## src/rtl/alu_pipe_core.sv

```systemverilog
// Multi-mode ALU that collects split operands, runs single-cycle ops immediately
// and multiplies over MUL_LAT cycles, reporting each result with a RES_VALID pulse.
module alu_pipe_core #(
  parameter int DATA_WIDTH = 8,
  parameter int CMD_WIDTH  = 4,
  parameter int TIMEOUT    = 16,
  parameter int MUL_LAT    = 3
) (
  input  logic                    CLK,
  input  logic                    RESET,
  input  logic                    CE,
  input  logic                    MODE,
  input  logic [CMD_WIDTH-1:0]    CMD,
  input  logic [DATA_WIDTH-1:0]   OPA,
  input  logic [DATA_WIDTH-1:0]   OPB,
  input  logic                    CIN,
  input  logic [1:0]              INP_VALID,
  output logic                    READY,
  output logic                    RES_VALID,
  output logic [2*DATA_WIDTH-1:0] RES,
  output logic                    COUT,
  output logic                    OFLOW,
  output logic                    G,
  output logic                    E,
  output logic                    L,
  output logic                    ERR
);

  localparam int W  = DATA_WIDTH;
  localparam int RW = 2 * DATA_WIDTH;
  localparam int SW = $clog2(DATA_WIDTH);
  localparam int TW = $clog2(TIMEOUT) + 1;
  localparam int MW = $clog2(MUL_LAT) + 1;
  localparam logic [W:0] ONE = {{W{1'b0}}, 1'b1};

  typedef enum logic [1:0] {IDLE, WAIT_A, WAIT_B, MUL} state_t;

  state_t             state, state_n;
  logic [TW-1:0]      timer;
  logic [MW-1:0]      mcnt;
  logic [W-1:0]       lat_a, lat_b;
  logic [CMD_WIDTH-1:0] lat_cmd;
  logic               lat_mode, lat_cin;
  logic [RW-1:0]      mul_prod;

  logic [W-1:0]       eff_a, eff_b;
  logic [CMD_WIDTH-1:0] eff_cmd;
  logic               eff_mode, eff_cin;
  int unsigned        code;
  logic               need_a, need_b, cmd_ok, is_mul;

  logic [RW-1:0]      x_res;
  logic               x_cout, x_oflow, x_g, x_e, x_l, x_err;
  logic [W:0]         ax, bx, cx, t, ts, ma, mb;
  logic [W-1:0]       lr;
  logic [2*W-1:0]     dbl;
  logic [RW-1:0]      mul_p;

  logic issue, capture, tick_t, time_out, mul_done;

  // In a wait state the held operand and command come from the latches, the arriving one from the port.
  always_comb begin
    eff_a    = (state == WAIT_B) ? lat_a : OPA;
    eff_b    = (state == WAIT_A) ? lat_b : OPB;
    eff_cmd  = (state == IDLE) ? CMD  : lat_cmd;
    eff_mode = (state == IDLE) ? MODE : lat_mode;
    eff_cin  = (state == IDLE) ? CIN  : lat_cin;
    code     = 32'(eff_cmd);
  end

  always_comb begin
    need_a = 1'b0;
    need_b = 1'b0;
    cmd_ok = 1'b1;
    is_mul = 1'b0;
    if (eff_mode) begin
      case (code)
        0, 1, 2, 3, 8, 11, 12: begin need_a = 1'b1; need_b = 1'b1; end
        9, 10:                 begin need_a = 1'b1; need_b = 1'b1; is_mul = 1'b1; end
        4, 5:                  need_a = 1'b1;
        6, 7:                  need_b = 1'b1;
        default:               cmd_ok = 1'b0;
      endcase
    end else begin
      case (code)
        0, 1, 2, 3, 4, 5, 12, 13: begin need_a = 1'b1; need_b = 1'b1; end
        6, 8, 9:                  need_a = 1'b1;
        7, 10, 11:                need_b = 1'b1;
        default:                  cmd_ok = 1'b0;
      endcase
    end
  end

  always_comb begin
    ax = {1'b0, eff_a};
    bx = {1'b0, eff_b};
    cx = {{W{1'b0}}, eff_cin};
    if (code == 9) begin
      ma = ax + ONE;
      mb = bx + ONE;
    end else begin
      ma = {eff_a, 1'b0};
      mb = bx;
    end
    mul_p = {{(RW-W-1){1'b0}}, ma} * {{(RW-W-1){1'b0}}, mb};
  end

  always_comb begin
    x_res   = '0;
    x_cout  = 1'b0;
    x_oflow = 1'b0;
    x_g     = 1'b0;
    x_e     = 1'b0;
    x_l     = 1'b0;
    x_err   = 1'b0;
    t       = '0;
    ts      = '0;
    lr      = '0;
    dbl     = '0;
    if (eff_mode) begin
      case (code)
        0: begin t = ax + bx;      x_cout = t[W]; x_res = {{(RW-W-1){1'b0}}, t}; end
        1: begin t = ax - bx;      x_cout = t[W]; x_oflow = (ax < bx);
                 x_res = {{(RW-W-1){1'b0}}, t}; end
        2: begin t = ax + bx + cx; x_cout = t[W]; x_res = {{(RW-W-1){1'b0}}, t}; end
        3: begin t = ax - bx - cx; x_cout = t[W]; x_oflow = (ax < (bx + cx));
                 x_res = {{(RW-W-1){1'b0}}, t}; end
        4: begin t = ax + ONE;     x_res = {{(RW-W-1){1'b0}}, t}; end
        5: begin t = ax - ONE;     x_res = {{(RW-W-1){1'b0}}, t}; end
        6: begin t = bx + ONE;     x_res = {{(RW-W-1){1'b0}}, t}; end
        7: begin t = bx - ONE;     x_res = {{(RW-W-1){1'b0}}, t}; end
        8: begin x_g = (eff_a > eff_b); x_e = (eff_a == eff_b); x_l = (eff_a < eff_b); end
        9, 10: x_res = mul_p;
        11, 12: begin
          ts = (code == 11) ? ({eff_a[W-1], eff_a} + {eff_b[W-1], eff_b})
                            : ({eff_a[W-1], eff_a} - {eff_b[W-1], eff_b});
          // Overflow is judged on the DATA_WIDTH-bit result; RES keeps the sign-extended extra bit.
          x_oflow = (code == 11) ? ((eff_a[W-1] == eff_b[W-1]) && (ts[W-1] != eff_a[W-1]))
                                 : ((eff_a[W-1] != eff_b[W-1]) && (ts[W-1] != eff_a[W-1]));
          x_g   = ($signed(eff_a) >  $signed(eff_b));
          x_e   = (eff_a == eff_b);
          x_l   = ($signed(eff_a) <  $signed(eff_b));
          x_res = {{(RW-W-1){1'b0}}, ts};
        end
        default: x_err = 1'b1;
      endcase
    end else begin
      case (code)
        0:  lr = eff_a & eff_b;
        1:  lr = ~(eff_a & eff_b);
        2:  lr = eff_a | eff_b;
        3:  lr = ~(eff_a | eff_b);
        4:  lr = eff_a ^ eff_b;
        5:  lr = ~(eff_a ^ eff_b);
        6:  lr = ~eff_a;
        7:  lr = ~eff_b;
        8:  lr = eff_a >> 1;
        9:  lr = eff_a << 1;
        10: lr = eff_b >> 1;
        11: lr = eff_b << 1;
        12: begin dbl = {eff_a, eff_a} << eff_b[SW-1:0]; lr = dbl[2*W-1:W]; x_err = |eff_b[W-1:SW]; end
        13: begin dbl = {eff_a, eff_a} >> eff_b[SW-1:0]; lr = dbl[W-1:0];   x_err = |eff_b[W-1:SW]; end
        default: x_err = 1'b1;
      endcase
      x_res = {{(RW-W){1'b0}}, lr};
    end
  end

  always_comb begin
    state_n  = state;
    issue    = 1'b0;
    capture  = 1'b0;
    tick_t   = 1'b0;
    time_out = 1'b0;
    mul_done = 1'b0;
    case (state)
      IDLE: begin
        if (!cmd_ok) begin
          issue = |INP_VALID;
        end else if (need_a && need_b) begin
          case (INP_VALID)
            2'b11:   issue = 1'b1;
            2'b01:   begin capture = 1'b1; state_n = WAIT_B; end
            2'b10:   begin capture = 1'b1; state_n = WAIT_A; end
            default: ;
          endcase
        end else begin
          issue = need_a ? INP_VALID[0] : INP_VALID[1];
        end
      end
      WAIT_A, WAIT_B: begin
        if ((state == WAIT_A) ? INP_VALID[0] : INP_VALID[1]) begin
          issue = 1'b1;
        end else if (timer == TW'(TIMEOUT - 1)) begin
          time_out = 1'b1;
          state_n  = IDLE;
        end else begin
          tick_t = 1'b1;
        end
      end
      MUL: begin
        if (mcnt == MW'(MUL_LAT - 1)) begin
          mul_done = 1'b1;
          state_n  = IDLE;
        end
      end
      default: state_n = IDLE;
    endcase
    if (issue) state_n = is_mul ? MUL : IDLE;
  end

  assign READY = (state != MUL);

  always_ff @(posedge CLK or posedge RESET) begin
    if (RESET) begin
      state     <= IDLE;
      timer     <= '0;
      mcnt      <= '0;
      lat_a     <= '0;
      lat_b     <= '0;
      lat_cmd   <= '0;
      lat_mode  <= 1'b0;
      lat_cin   <= 1'b0;
      mul_prod  <= '0;
      RES_VALID <= 1'b0;
      RES       <= '0;
      COUT      <= 1'b0;
      OFLOW     <= 1'b0;
      G         <= 1'b0;
      E         <= 1'b0;
      L         <= 1'b0;
      ERR       <= 1'b0;
    end else if (!CE) begin
      RES_VALID <= 1'b0;
    end else begin
      state     <= state_n;
      RES_VALID <= 1'b0;
      if (capture) begin
        lat_a    <= OPA;
        lat_b    <= OPB;
        lat_cmd  <= CMD;
        lat_mode <= MODE;
        lat_cin  <= CIN;
        timer    <= '0;
      end
      if (tick_t) timer <= timer + 1'b1;
      if (state == MUL && !mul_done) mcnt <= mcnt + 1'b1;
      if (issue && is_mul) begin
        mul_prod <= x_res;
        mcnt     <= '0;
      end else if (issue) begin
        RES       <= x_res;
        COUT      <= x_cout;
        OFLOW     <= x_oflow;
        G         <= x_g;
        E         <= x_e;
        L         <= x_l;
        ERR       <= x_err;
        RES_VALID <= 1'b1;
      end else if (time_out || mul_done) begin
        RES       <= time_out ? '0 : mul_prod;
        COUT      <= 1'b0;
        OFLOW     <= 1'b0;
        G         <= 1'b0;
        E         <= 1'b0;
        L         <= 1'b0;
        ERR       <= time_out;
        RES_VALID <= 1'b1;
      end
    end
  end

endmodule
```

## config.mk

```make
export PLATFORM = ihp-sg13g2
export DESIGN_NAME = alu_pipe_core
export DESIGN_NICKNAME = d
export VERILOG_FILES = /design/src/rtl/alu_pipe_core.sv
export SDC_FILE = /design/constraint.sdc
export NUM_CORES = 1
export LEC_CHECK = 0
export ABC_AREA = 1
export ABC_CLOCK_PERIOD_IN_PS = 8650
export BUFFER_PORTS_ARGS = -buffer_cell sg13g2_buf_1
export CORE_MARGIN = 20
export CORE_UTILIZATION = 58
export CTS_CLUSTER_DIAMETER = 80
export CTS_CLUSTER_SIZE = 8
export DETAILED_ROUTE_END_ITERATION = 12
export HOLD_SLACK_MARGIN = 0.05
export PLACE_DENSITY = 0.88
export SLEW_MARGIN = 0
export SYNTH_ARGS = -nofsm -noshare
export SYNTH_HDL_FRONTEND = slang
export SYNTH_SLANG_ARGS = --single-unit
export TNS_END_PERCENT = 20
```

## constraint.sdc

```tcl
create_clock -name CLK -period 8.65 [get_ports CLK]
set_clock_uncertainty 0.1 [all_clocks]
set_input_delay 0.4325 -clock CLK [delete_from_list [all_inputs] [get_ports CLK]]
set_output_delay 0.4325 -clock CLK [all_outputs]
set_load 0.03 [all_outputs]
```

* After elaboration in Yosys (flattened, before gate mapping)
Index checks and enable logic that the tools add are counted.
** Operators by class
- Multiply operators :: 1
- Shift-type cells :: 2
- Order comparisons :: 6
- Add/sub/neg operators :: 13
- Equal/unequal tests :: 32
- Bitwise operators :: 9
- Reduce and logical (&&, ||, !) cells :: 33
- Muxes and demuxes :: 83
** Operator list (number)
- $pmux W16 S10 :: 1
- $pmux W8 S14 :: 1
- $mux W16 :: 4
- $mux W1 :: 52
- $reduce_or A11 Y1 :: 4
- $not A8 Y8 :: 5
- $logic_not A32 Y1 :: 1
- $mux W9 :: 3
- $eq A4 B4 Y1 const B :: 6
- $lt A8 B8 Y1 :: 3
- $add A8 B1 Y9 const B :: 2
- $add A8 B8 Y9 :: 2
- $sub A8 B1 Y9 const B :: 2
- $sub A8 B8 Y9 :: 2
- $eq A4 B3 Y1 const B :: 4
- $gt A8 B8 Y1 :: 2
- $mul A9 B9 Y16 :: 1
- $mux W8 :: 2
- $shl A16 B3 Y16 :: 1
- $shr A16 B3 Y8 :: 1
- $mux W2 :: 7
- $reduce_or A14 Y1 :: 1
- $reduce_or A13 Y1 :: 1
- $ne A3 B3 Y1 const B :: 4
- other kinds (42) :: 67
** Storage, ports and cells
- Bits of input ports :: 27
- Word-level logic and storage cells :: 196
- Flip-flop bits (word level) :: 71
- Output and inout bits :: 24

* Logic depth before layout (Yosys ltp)
Gate-level depths: netlist of run 1.
- Depth in word-level cells :: 13
- Gate-level depth with buffers :: 43
- Depth with buffers taken out :: 42

* Worst setup path before layout of run 1
Ideal clock, no wire load.
- Path type :: input port to flip-flop
- Start point :: in OPA[0]
- End point :: reg mul_prod[15]
- Path slack :: 5352 ps
- Stages :: 36
- Data required time :: 8433 ps
- Arrival time :: 3081 ps
- Setup time :: 117 ps
- Path buffers :: 1
- Path through :: nand2_1 -> nand2_1 -> buf_4 -> nand2_2 -> nor2b_2 -> nand2_2 -> nor2_1 -> nand3_1 -> xnor2_1 -> a21oi_2 -> inv_2 -> nand2_1 -> xnor2_1 -> xnor2_1 -> xor2_1 -> xor2_1 -> nand2_1 -> nand2_1 -> nand2_1 -> nand2_1 -> nand2_1 -> nand2_2 -> nand2_1 -> nand2_1 -> nand2_2 -> nand2_2 -> nand3_1 -> nand2_2 -> nand2_2 -> nand2_2 -> nand3_1 -> nand2_2 -> nand2_1 -> nand2_1 -> nand3_1 -> nand2_1
** On the way
- Longest elaborated chain between the ends :: 6
** RTL lines
- start: declaration :: RTL line 14 : input logic [DATA_WIDTH-1:0] OPA,
- $mux W8 * :: RTL line 63 : eff_a = (state == WAIT_B) ? lat_a : OPA;
- $add A8 B1 Y9 :: RTL line 99 : ma = ax + ONE;
- $mux W9 * :: RTL line 98 : if (code == 9) begin
- $mul A9 B9 Y16 * :: RTL line 105 : mul_p = {{(RW-W-1){1'b0}}, ma} * {{(RW-W-1){1'b0}}, mb};
- $pmux W16 S10 * :: RTL line 121 : case (code)
- $mux W16 * :: RTL line 120 : if (eff_mode) begin
- end signal: assignment :: RTL line 249 : mul_prod <= x_res;
- end: declaration :: RTL line 44 : logic [RW-1:0] mul_prod;
Every way passes the cells marked *; elsewhere a longest branch is shown, timed or not.
A chain may end at the register's enable or synchronous reset.

* Worst setup path in the final report of run 1
- Start point :: reg state[1]
- End point :: reg mul_prod[15]
** On the way
- Longest elaborated chain between the ends :: 12
- Elaborated cells between the ends (all ways) :: 57
- Those cells by class :: 2 x add/sub; 1 x mul; 15 x eq/ne; 25 x mux; 14 x reduce/logical
** RTL lines
- start: declaration :: RTL line 38 : state_t state, state_n;
- start signal: assignment :: RTL line 236 : state <= state_n;
- branches (longest 12 deep; another with $mul A9 B9 Y16)
Parallel ways; which one is timed is not known.

==> flow_metrics.py, run 1 <==
metrics = {
    "sta": {
        "drv_slew": 0,
        "slew-limit-headroom_pct": 78.63,
        "drv_fanout": 1,
        "fin_crit_ns": 4.414,
        "fmax_ghz": 0.2266,
        "period_share_pct": 51.03,
        "setup_tns_ns": 0,
        "rsz0062_at_grt": "no",
        "worst_slew_pin_slew_ns": 0.5358,
        "hold_viol": 0,
        "setup_violations": 0,
    },
    "clocking": {
        "cts_made_buffers": 17,
        "cts_setup_buffers": 0,
        "cts-resized-gates": 0,
        "cts.sinks": 71,
        "h-tree-depth": 4,
        "clock_latency_ns": 0.30,
        "clockBufferDepth": 2,
        "ctsHoldBuffers": 0,
        "cts-root-buf": "buf_8",
        "clk_pin_slew_ns": 0.03,
        "cts_tree": "built",
    },
    "worst_setup_path": {
        "worstPathMaxFanout": 8,
        "cp-start-kind": "flip-flop",
        "cp.arrival_ns": 4.51,
        "slowest_delay_ns": 0.35,
        "slowest_stage": "o21ai_1",
        "critPathKind": "flip-flop to flip-flop",
        "critPathMostFrequentCell": "nand2_1",
        "worstPathRequired_ns": 8.74,
        "cp-end-kind": "flip-flop",
    },
    "drt": {
        "drtIter0Drc": 880,
        "ant_nets": 0,
        "dr_wl_metal4_mm": 3.837,
        "metal3_length_mm": 16.54,
        "drt_first_pass_iters": 6,
        "routedWlPerCell_um": 22.89,
        "metal2Wirelength_mm": 18.04,
        "via_per_inst": 6.422,
        "vias": 10995,
        "wirelength_mm": 39.19,
        "drc_errors": 0,
    },
    "yosys": {
        "synthTopCellsByCount": "nand2_1 (371), inv_1 (214), nor2_1 (200)",
        "netlist.area_leader.share_pct": 20.93,
        "yosysTopAreaCell": "dfrbpq_1",
        "synth.most_common_cell": "nand2_1",
        "ys_top_cells_by_area": "dfrbpq_1 (21%), nand2_1 (16%), nor2_1 (8.7%), o21ai_1 (7.1%), inv_1 (7.0%)",
        "synth.cell_area_um2": 16620,
        "yosysWarnings": 1,
        "ys_ff_latch": 71,
        "syn-num-nets": 1644,
        "synthFlopType": "dfrbpq_1",
        "synth.distinct_cells": 31,
        "syn_avg_cell_area_um2": 10.28,
        "postSynthCellCount": 1617,
        "ys_seq_area_share_pct": 20.93,
    },
    "floorplanning": {
        "die_h_um": 209.3,
        "dieArea_um2": 43790,
        "core_um2": 28100,
        "initial_core_util_pct": 59.13,
        "nWellTaps": 0,
        "num_io_pins": 51,
        "die_w_um": 209.3,
        "num_rows": 44,
    },
    "finish": {
        "areaGrowthSynthToFinish_pct": 7.174,
        "fin_nets": 1732,
        "multi_input_area_um2": 11390,
        "drive_above_1_share_pct": 4.030,
        "diodes": 0,
        "fillerInstances": 1544,
        "ff_latch_area_um2": 3478,
        "final_cells": 1712,
    },
    "grt": {
        "grt_max_degree": 17,
        "grt_pass1_wl_mm": 61.88,
        "antenna_found_initial": 0,
        "grt_pass1_vias": 10060,
        "track_usage_pct": 11.72,
        "grt_overflow": 0,
    },
    "job": {
        "max_cap_viol_count": 0,
    },
    "placement": {
        "place_inst": 1686,
        "routabilityCongestion": 0.5919,
        "place_hpwl_mm": 31.69,
        "portBuffers": 50,
    },
    "status": {
        "violations": "max-fanout violations",
        "status": "complete, but fails checks",
    },
    "min_path": {
        "hold_path_class": "flip-flop to flip-flop",
    },
}
## per-stage QoR
step           utilization (%)  setup WS (ns)  instance area (um2)  hold WS (ns)
3_3_place_gp             60.53          4.610                17010        0.1664
4_1_cts                  63.37          4.320                17810        0.1771
5_1_grt                  63.37          3.863                17810        0.1922
3_5_place_dp             60.53          4.372                17010        0.1680
6_report                 63.37          4.236                17810        0.1757
2_1_floorplan                -          5.352                16620        0.1577
## final timing paths
path | from | to | slack (ns) | cells after the start
worst max-delay path | state[1] | mul_prod[15] | 4.24 | 40
worst min-delay path | timer[4] | timer[4] | 0.18 | 1
worst max register to register | state[1] | mul_prod[15] | 4.24 | 40
worst min register to register | timer[4] | timer[4] | 0.18 | 1
max in group asynchronous | RESET | lat_b[5] | 7.04 | 6
min in group asynchronous | RESET | mul_prod[0] | 0.42 | 2
## worst max-delay path, delay by kind of cell, from the launching register on
family	cells	cell delay, ns
buffers and inverters	5	0.76
AO/OA/AOI/OAI	2	0.48
flip-flops	1	0.26
AND/OR/NAND/NOR	33	2.68
## placed cells by master (no fill, tap or decap), drive strengths merged
| cell | n |
|---|---|
| a21o | 18 |
| a21oi | 123 |
| a221oi | 11 |
| a22oi | 31 |
| and2 | 17 |
| buf | 143 |
| dfrbpq | 71 |
| inv | 232 |
| mux2 | 9 |
| nand2 | 398 |
| nand2b | 48 |
| nand3 | 109 |
| nand3b | 5 |
| nand4 | 24 |
| nor2 | 209 |
| nor2b | 17 |
| nor3 | 14 |
| nor4 | 9 |
| o21ai | 130 |
| or2 | 3 |
| xnor2 | 59 |
| xor2 | 32 |
## layer usage
metal   share of wire [%]  global-route usage [%]  up-vias
Metal2                 46                   29.26     4809
Metal4                9.8                  0.7455       69
Metal1                  -                       -     5427
Metal3                 42                   17.87      690
Metal5                2.0                  0.3380        -
## cell families after synthesis
kind of cell	after synthesis	share of synthesized area [%]
xor gates and xnor gates	91	7.950
buffers and inverters	280	10.54
DFF	71	20.93
muxes	9	0.9828
and+or+nand+nor	853	41.26
AOI/OAI and AO/OA	313	18.34
## cell type report
class	count	area share, %
timing repair buffer	126	5.135
clock inverter	9	0.2751
inverter	223	6.908
clock buffer	17	4.208
sequential	71	19.53
multi-input combinational	1266	63.94
## sequential cells by signal, summed over array words and instances, names as in the netlist, 2 cells and up
| register | count |
|---|---|
| lat_b | 8 |
| mul_prod | 16 |
| lat_cmd | 4 |
| state | 2 |
| RES | 16 |
| lat_a | 8 |
| timer | 5 |
| mcnt | 3 |
Power of run 1 is left out: the tool's default activity adds up to more than one toggle a clock period on the data nets, which glitch-free logic cannot reach.
==> run 2, diff against run 1 <==
--- a/config.mk
+++ b/config.mk
@@ -5,8 +5,8 @@
 export SDC_FILE = /design/constraint.sdc
 export NUM_CORES = 1
 export LEC_CHECK = 0
-export ABC_AREA = 1
-export ABC_CLOCK_PERIOD_IN_PS = 8650
+export ABC_AREA = 0
+export ABC_CLOCK_PERIOD_IN_PS = 4200
 export BUFFER_PORTS_ARGS = -buffer_cell sg13g2_buf_1
 export CORE_MARGIN = 20
 export CORE_UTILIZATION = 58
@@ -14,7 +14,7 @@
 export CTS_CLUSTER_SIZE = 8
 export DETAILED_ROUTE_END_ITERATION = 12
 export HOLD_SLACK_MARGIN = 0.05
-export PLACE_DENSITY = 0.88
+export PLACE_DENSITY = 0.87
 export SLEW_MARGIN = 0
 export SYNTH_ARGS = -nofsm -noshare
 export SYNTH_HDL_FRONTEND = slang
==> constraint.sdc (replaced) <==
create_clock -name CLK -period 4.2 [get_ports CLK]
set_clock_uncertainty 0.1 [all_clocks]
set_input_delay 0.21 -clock CLK [delete_from_list [all_inputs] [get_ports CLK]]
set_output_delay 0.21 -clock CLK [all_outputs]
set_load 0.03 [all_outputs]
==> run 2 against run 1 <==
Net effect:
- the flow still finishes with violations (max-fanout violations)
- via count is 29% higher
- sequential cell count stayed put
- fmax rose by 9.7%
- first-iteration DRC count up 73%
- sequential share of layout area fell by 3.8 points
- area after synthesis increased by 29%
- setup slack got worse by 4.1 ns
- non-clock buffer count is 135 higher
- highest routed layer unchanged
==> flow_metrics.py, run 2 <==
metrics = {
    "yosys": {
        "syn-num-nets": 1920,
        "yosysWarnings": 1,
        "synth.most_common_cell": "nand2_1",
        "synthTopCellsByCount": "nand2_1 (234), o21ai_1 (223), buf_1 (204)",
        "ys_seq_area_share_pct": 16.21,
        "synth_compound_gate_area_share_pct": 24.91,
        "synth_comb_area_leader": "simple AND/OR/NAND/NOR gates",
        "synth.cell_area_um2": 21460,
        "yosysTopAreaCell": "dfrbpq_1",
        "ys_top_cells_by_area": "dfrbpq_1 (16%), o21ai_1 (9.4%), xnor2_1 (8.0%), nand2_1 (7.9%), mux2_1 (7.4%)",
        "netlist.area_leader.share_pct": 16.21,
        "synth-xor-area-share_pct": 10.69,
        "syn_avg_cell_area_um2": 11.34,
        "postSynthCellCount": 1893,
        "yosys.area_share.simple_pct": 29.22,
        "synth.distinct_cells": 37,
        "ys_ff_latch": 71,
        "muxShareOfSynthArea_pct": 7.618,
        "synthFlopType": "dfrbpq_1",
    },
    "sta": {
        "drv_fanout": 1,
        "fin_crit_ns": 4.022,
        "slew-limit-headroom_pct": 72.74,
        "period_share_pct": 95.76,
        "hold_viol": 0,
        "worst_slew_pin_slew_ns": 0.6836,
        "fmax_ghz": 0.2486,
        "setup_violations": 0,
        "drv_slew": 0,
    },
    "min_path": {
        "hold_path_class": "input port to flip-flop",
    },
    "finish": {
        "final_cells": 1925,
        "final_cell_mix": "buf_1 (239), nand2_1 (233), o21ai_1 (223)",
        "reg.largest.list": "RES: 16 flops, mul_prod: 16 flops",
        "fin_nets": 1945,
        "diodes": 0,
        "drive_above_1_share_pct": 2.805,
        "fillerInstances": 2059,
        "design_area_um2": 22160,
        "final_common_cell": "buf_1",
        "areaGrowthSynthToFinish_pct": 3.272,
    },
    "worst_setup_path": {
        "critPathKind": "flip-flop to flip-flop",
        "worstPathRequired_ns": 4.28,
        "cp.arrival_ns": 4.10,
        "cp-end-kind": "flip-flop",
        "cp-start-kind": "flip-flop",
        "worstPathMaxFanout": 8,
    },
    "drt": {
        "metal3_length_mm": 24.44,
        "drt_first_pass_iters": 5,
        "vias": 14238,
        "ant_nets": 0,
        "drtIter0Drc": 1522,
        "wirelength_mm": 55.46,
        "metal2Wirelength_mm": 22.58,
        "dr_wl_metal4_mm": 7.065,
        "routedWlPerCell_um": 28.81,
        "drc_errors": 0,
        "via_per_inst": 7.396,
    },
    "grt": {
        "grt_overflow": 0,
        "track_usage_pct": 13.20,
        "grt_pass1_wl_mm": 85.17,
        "grt_max_degree": 17,
        "antenna_found_initial": 0,
        "grt_pass1_vias": 12816,
    },
    "clocking": {
        "cts.sinks": 71,
        "clock_latency_ns": 0.31,
        "cts_tree": "built",
        "cts_made_buffers": 17,
        "clockBufferDepth": 2,
        "cts-root-buf": "buf_8",
        "clk_pin_slew_ns": 0.03,
        "h-tree-depth": 4,
    },
    "status": {
        "status": "complete, but fails checks",
        "violations": "max-fanout violations",
    },
    "placement": {
        "portBuffers": 50,
        "place_inst": 1860,
        "place_hpwl_mm": 45.08,
        "routabilityCongestion": 0.6291,
        "place_area_um2": 20980,
    },
    "floorplanning": {
        "num_rows": 50,
        "nWellTaps": 0,
        "die_h_um": 232.4,
        "core_um2": 36290,
        "num_io_pins": 51,
        "dieArea_um2": 53990,
        "die_w_um": 232.4,
        "initial_core_util_pct": 59.15,
    },
    "job": {
        "max_cap_viol_count": 0,
    },
}
## run 2: per-layer routing
layer,part of all wire [%],vias to the layer above,global-route usage (%)
Metal4,13,130,1.347
Metal3,44,1231,21.26
Metal5,2.5,-,0.4584
Metal1,-,6588,-
Metal2,41,6289,30.85
## run 2: critical path, stage by stage (launching register included)
cell and delay, ns:
dfrbpq_1 0.21, nand2b_2 0.14, buf_2 0.16, mux2_1 0.23, nor4_1 0.24, buf_2 0.20
mux2_1 0.23, o21ai_1 0.24, xnor2_1 0.16, xnor2_1 0.21, and2_1 0.17, or2_1 0.11
xnor2_1 0.15, xnor2_1 0.21, nand3_1 0.15, a221oi_1 0.22, a221oi_1 0.10, o21ai_1 0.18
buf_1 0.13, mux2_1 0.17, xnor2_1 0.10, o21ai_1 0.08
## run 2: timing repair
action | 4_1_cts | 5_1_grt
setup buffers | 0 | 33
endpoints found under the hold margin | 8 | 0
hold buffers | 6 | 0
setup endpoints to repair | 0 | 7
resized for setup | 0 | 10
## run 2: worst paths after layout
kind,start,end,slack [ns],cells past startpoint
setup / recovery,state[0],mul_prod[13],0.18,21
hold / removal,OPB[2],lat_b[2],0.05,3
setup reg to reg,state[0],mul_prod[13],0.18,21
hold reg to reg,timer[4],timer[4],0.18,1
max in group asynchronous,RESET,mul_prod[13],2.48,8
min in group asynchronous,RESET,ERR,0.46,3
## run 2: per-stage QoR
stage | util, % | setup slack, ns | hold WS (ns) | setup TNS, ns
finish | 61.08 | 0.1783 | 0.04518 | 0
global route | 61.08 | -0.03360 | 0.06438 | -0.03360
CTS | 60.29 | 0.04789 | 0.05087 | 0
detailed placement | 57.82 | 0.005635 | 0.1677 | 0
global placement | 57.82 | 0.2421 | 0.1658 | 0
floorplan | - | 0.7963 | 0.1569 | 0
## run 2: cell type report
cell class / count / area [um2] / share of cell area [%]
flip-flops and latches: 71 / 3480 / 15.70
clock buffers: 17 / 749.3 / 3.381
inverters: 61 / 332.0 / 1.498
repair buffers: 261 / 1978 / 8.923
clock inverters: 9 / 48.99 / 0.2210
multi-input cells: 1506 / 15580 / 70.28
## run 2: logic make-up after synthesis
group | Yosys count
buffers and inverters | 316
flip-flops | 71
multiplexers | 89
XOR/XNOR | 158
AO/OA/AOI/OAI | 523
AND/OR/NAND/NOR | 736
Power of run 2 is left out for the same reason.
==> run 3, diff against run 2 <==
--- a/config.mk
+++ b/config.mk
@@ -8,14 +8,15 @@
 export ABC_AREA = 0
 export ABC_CLOCK_PERIOD_IN_PS = 4200
 export BUFFER_PORTS_ARGS = -buffer_cell sg13g2_buf_1
+export CELL_PAD_IN_SITES_DETAIL_PLACEMENT = 1
+export CELL_PAD_IN_SITES_GLOBAL_PLACEMENT = 1
 export CORE_MARGIN = 20
-export CORE_UTILIZATION = 58
+export CORE_UTILIZATION = 28
 export CTS_CLUSTER_DIAMETER = 80
 export CTS_CLUSTER_SIZE = 8
 export DETAILED_ROUTE_END_ITERATION = 12
 export HOLD_SLACK_MARGIN = 0.05
-export PLACE_DENSITY = 0.87
-export SLEW_MARGIN = 0
+export PLACE_DENSITY = 0.64
 export SYNTH_ARGS = -nofsm -noshare
 export SYNTH_HDL_FRONTEND = slang
 export SYNTH_SLANG_ARGS = --single-unit
==> run 3 against run 2 <==
Net effect:
- the flow still finishes with violations (max-fanout violations)
- register-to-register slack better by 0.04 ns
- sequential cell count stayed put
- first-iteration DRC count is 40% lower
- non-clock buffer count is 27 higher
- final cell count is 1.4% higher
==> flow_metrics.py, run 3 (synthesized netlist as in run 2, its figures left out) <==
metrics = {
    "grt": {
        "grt_pass1_vias": 13940,
        "track_usage_pct": 8.521,
        "antenna_found_initial": 0,
        "grt_pass1_wl_mm": 100.5,
        "grt_overflow": 0,
        "grt_max_degree": 17,
    },
    "worst_setup_path": {
        "r2r-end": "mul_prod[15]",
        "slowest_delay_ns": 0.35,
        "path_delay_family": "simple AND/OR/NAND/NOR gates",
        "worstPathRequired_ns": 4.29,
        "critPathBufInv": 6,
        "cp.arrival_ns": 4.10,
        "cp-start-kind": "input port",
        "critPathKind": "input port to flip-flop",
        "worstPathMaxFanout": 8,
        "rr_worst_depth": 22,
        "slowest_stage": "dlygate4sd3_1",
        "r2r_start": "state[1]",
        "cp-end-kind": "flip-flop",
        "critPathMostFrequentCell": "buf_1",
        "timing.reg2reg.setup_slack_ns": 0.22,
        "path_cells": "dlygate4sd3_1, buf_1, nor2b_1, mux2_1, buf_1, nand3_1, a22oi_1, buf_2, buf_1, nand3_1, xnor2_1, xnor2_1, a21o_1, nor3_1, a221oi_1, nand4_1, xor2_1, a21oi_1, or3_1, o21ai_1, buf_2, o21ai_1, or4_1, nand4_1",
    },
    "floorplanning": {
        "num_io_pins": 51,
        "nWellTaps": 0,
        "dieArea_um2": 100400,
        "die_h_um": 316.9,
        "initial_core_util_pct": 28.52,
        "die_w_um": 316.9,
        "num_rows": 72,
        "core_um2": 75250,
    },
    "drt": {
        "drt_first_pass_iters": 5,
        "drc_errors": 0,
        "ant_nets": 0,
        "wirelength_mm": 67.20,
        "routedWlPerCell_um": 34.43,
        "drtIter0Drc": 909,
        "vias": 13850,
        "via_per_inst": 7.095,
    },
    "sta": {
        "hold_viol": 0,
        "period_share_pct": 95.53,
        "fin_crit_ns": 4.012,
        "drv_fanout": 1,
        "fmax_ghz": 0.2492,
        "setup_violations": 0,
        "slew-limit-headroom_pct": 71.68,
        "drv_slew": 0,
        "worst_slew_pin_slew_ns": 0.7101,
    },
    "placement": {
        "routabilityCongestion": 0.5458,
        "place_inst": 1902,
        "place_hpwl_mm": 56.00,
        "portBuffers": 50,
    },
    "finish": {
        "areaGrowthSynthToFinish_pct": 4.430,
        "diodes": 0,
        "fin_nets": 1972,
        "reg.largest.list": "RES: 16 flops, mul_prod: 16 flops",
        "final_cell_mix": "buf_1 (260), nand2_1 (234), o21ai_1 (223)",
        "final_common_cell": "buf_1",
        "drive_above_1_share_pct": 2.664,
        "final_cells": 1952,
    },
    "clocking": {
        "cts_made_buffers": 17,
        "cts.sinks": 71,
        "h-tree-depth": 4,
        "clock_latency_ns": 0.31,
        "cts_tree": "built",
        "clk_pin_slew_ns": 0.03,
        "cts-root-buf": "buf_8",
        "clockBufferDepth": 2,
    },
    "min_path": {
        "hold_depth": 3,
        "min-delay-start": "OPB[6]",
        "hold_path_class": "input port to flip-flop",
        "hold_end": "lat_b[6]",
    },
    "status": {
        "status": "complete, but fails checks",
        "violations": "max-fanout violations",
    },
    "job": {
        "max_cap_viol_count": 0,
    },
}
## run 3: per-layer routing
layer | track usage (%) | up-vias | wire length (um)
Metal1 | - | 6656 | -
Metal2 | 19.06 | 6615 | 30410
Metal3 | 15.14 | 553 | 32820
Metal4 | 0.1680 | 26 | 3600
Metal5 | 0.05721 | - | 372
## run 3: tightest hold or removal path, stage by stage
cell and delay, ns:
buf_1 0.05, inv_1 0.06, o21ai_1 0.08
## run 3: through the flow
step / utilization [%] / hold slack, ns / setup WS (ns) / TNS (ns) / instance area [um2]
2_1_floorplan: - / 0.1569 / 0.7963 / 0 / 21460
3_3_place_gp: 28.32 / 0.1679 / 0.08234 / 0 / 21310
3_5_place_dp: 28.32 / 0.1686 / -0.04847 / -0.06327 / 21310
4_1_cts: 29.62 / 0.05482 / 0.04998 / 0 / 22290
5_1_grt: 29.79 / 0.05948 / -0.03462 / -0.04400 / 22410
6_report: 29.79 / 0.04998 / 0.1879 / 0 / 22410
## run 3: area by class of cell
cell class,count,area [um2]
fill,5865,52830
multi-input combinational,1506,15570
sequential,71,3478
timing repair buffer,288,2237
clock buffer,17,749.3
inverter,61,332.0
clock inverter,9,48.99
## run 3: worst max-delay path by stage
stage,start,end,cells after the start
after floorplan,state[0],mul_prod[15],23
after detailed placement,state[0],mul_prod[15],21
after global placement,state[0],mul_prod[15],21
after global routing,CMD[0],mul_prod[15],24
after CTS,state[0],mul_prod[15],21
final,CMD[0],mul_prod[15],24
## run 3: timing repair
| item | 4_1_cts | 5_1_grt |
|---|---|---|
| gates resized for setup | 0 | 5 |
| setup buffers | 0 | 13 |
| hold endpoints to repair | 11 | 0 |
| endpoints found under the setup margin | 0 | 9 |
| hold buffers | 11 | 0 |
Power of run 3 is left out for the same reason.
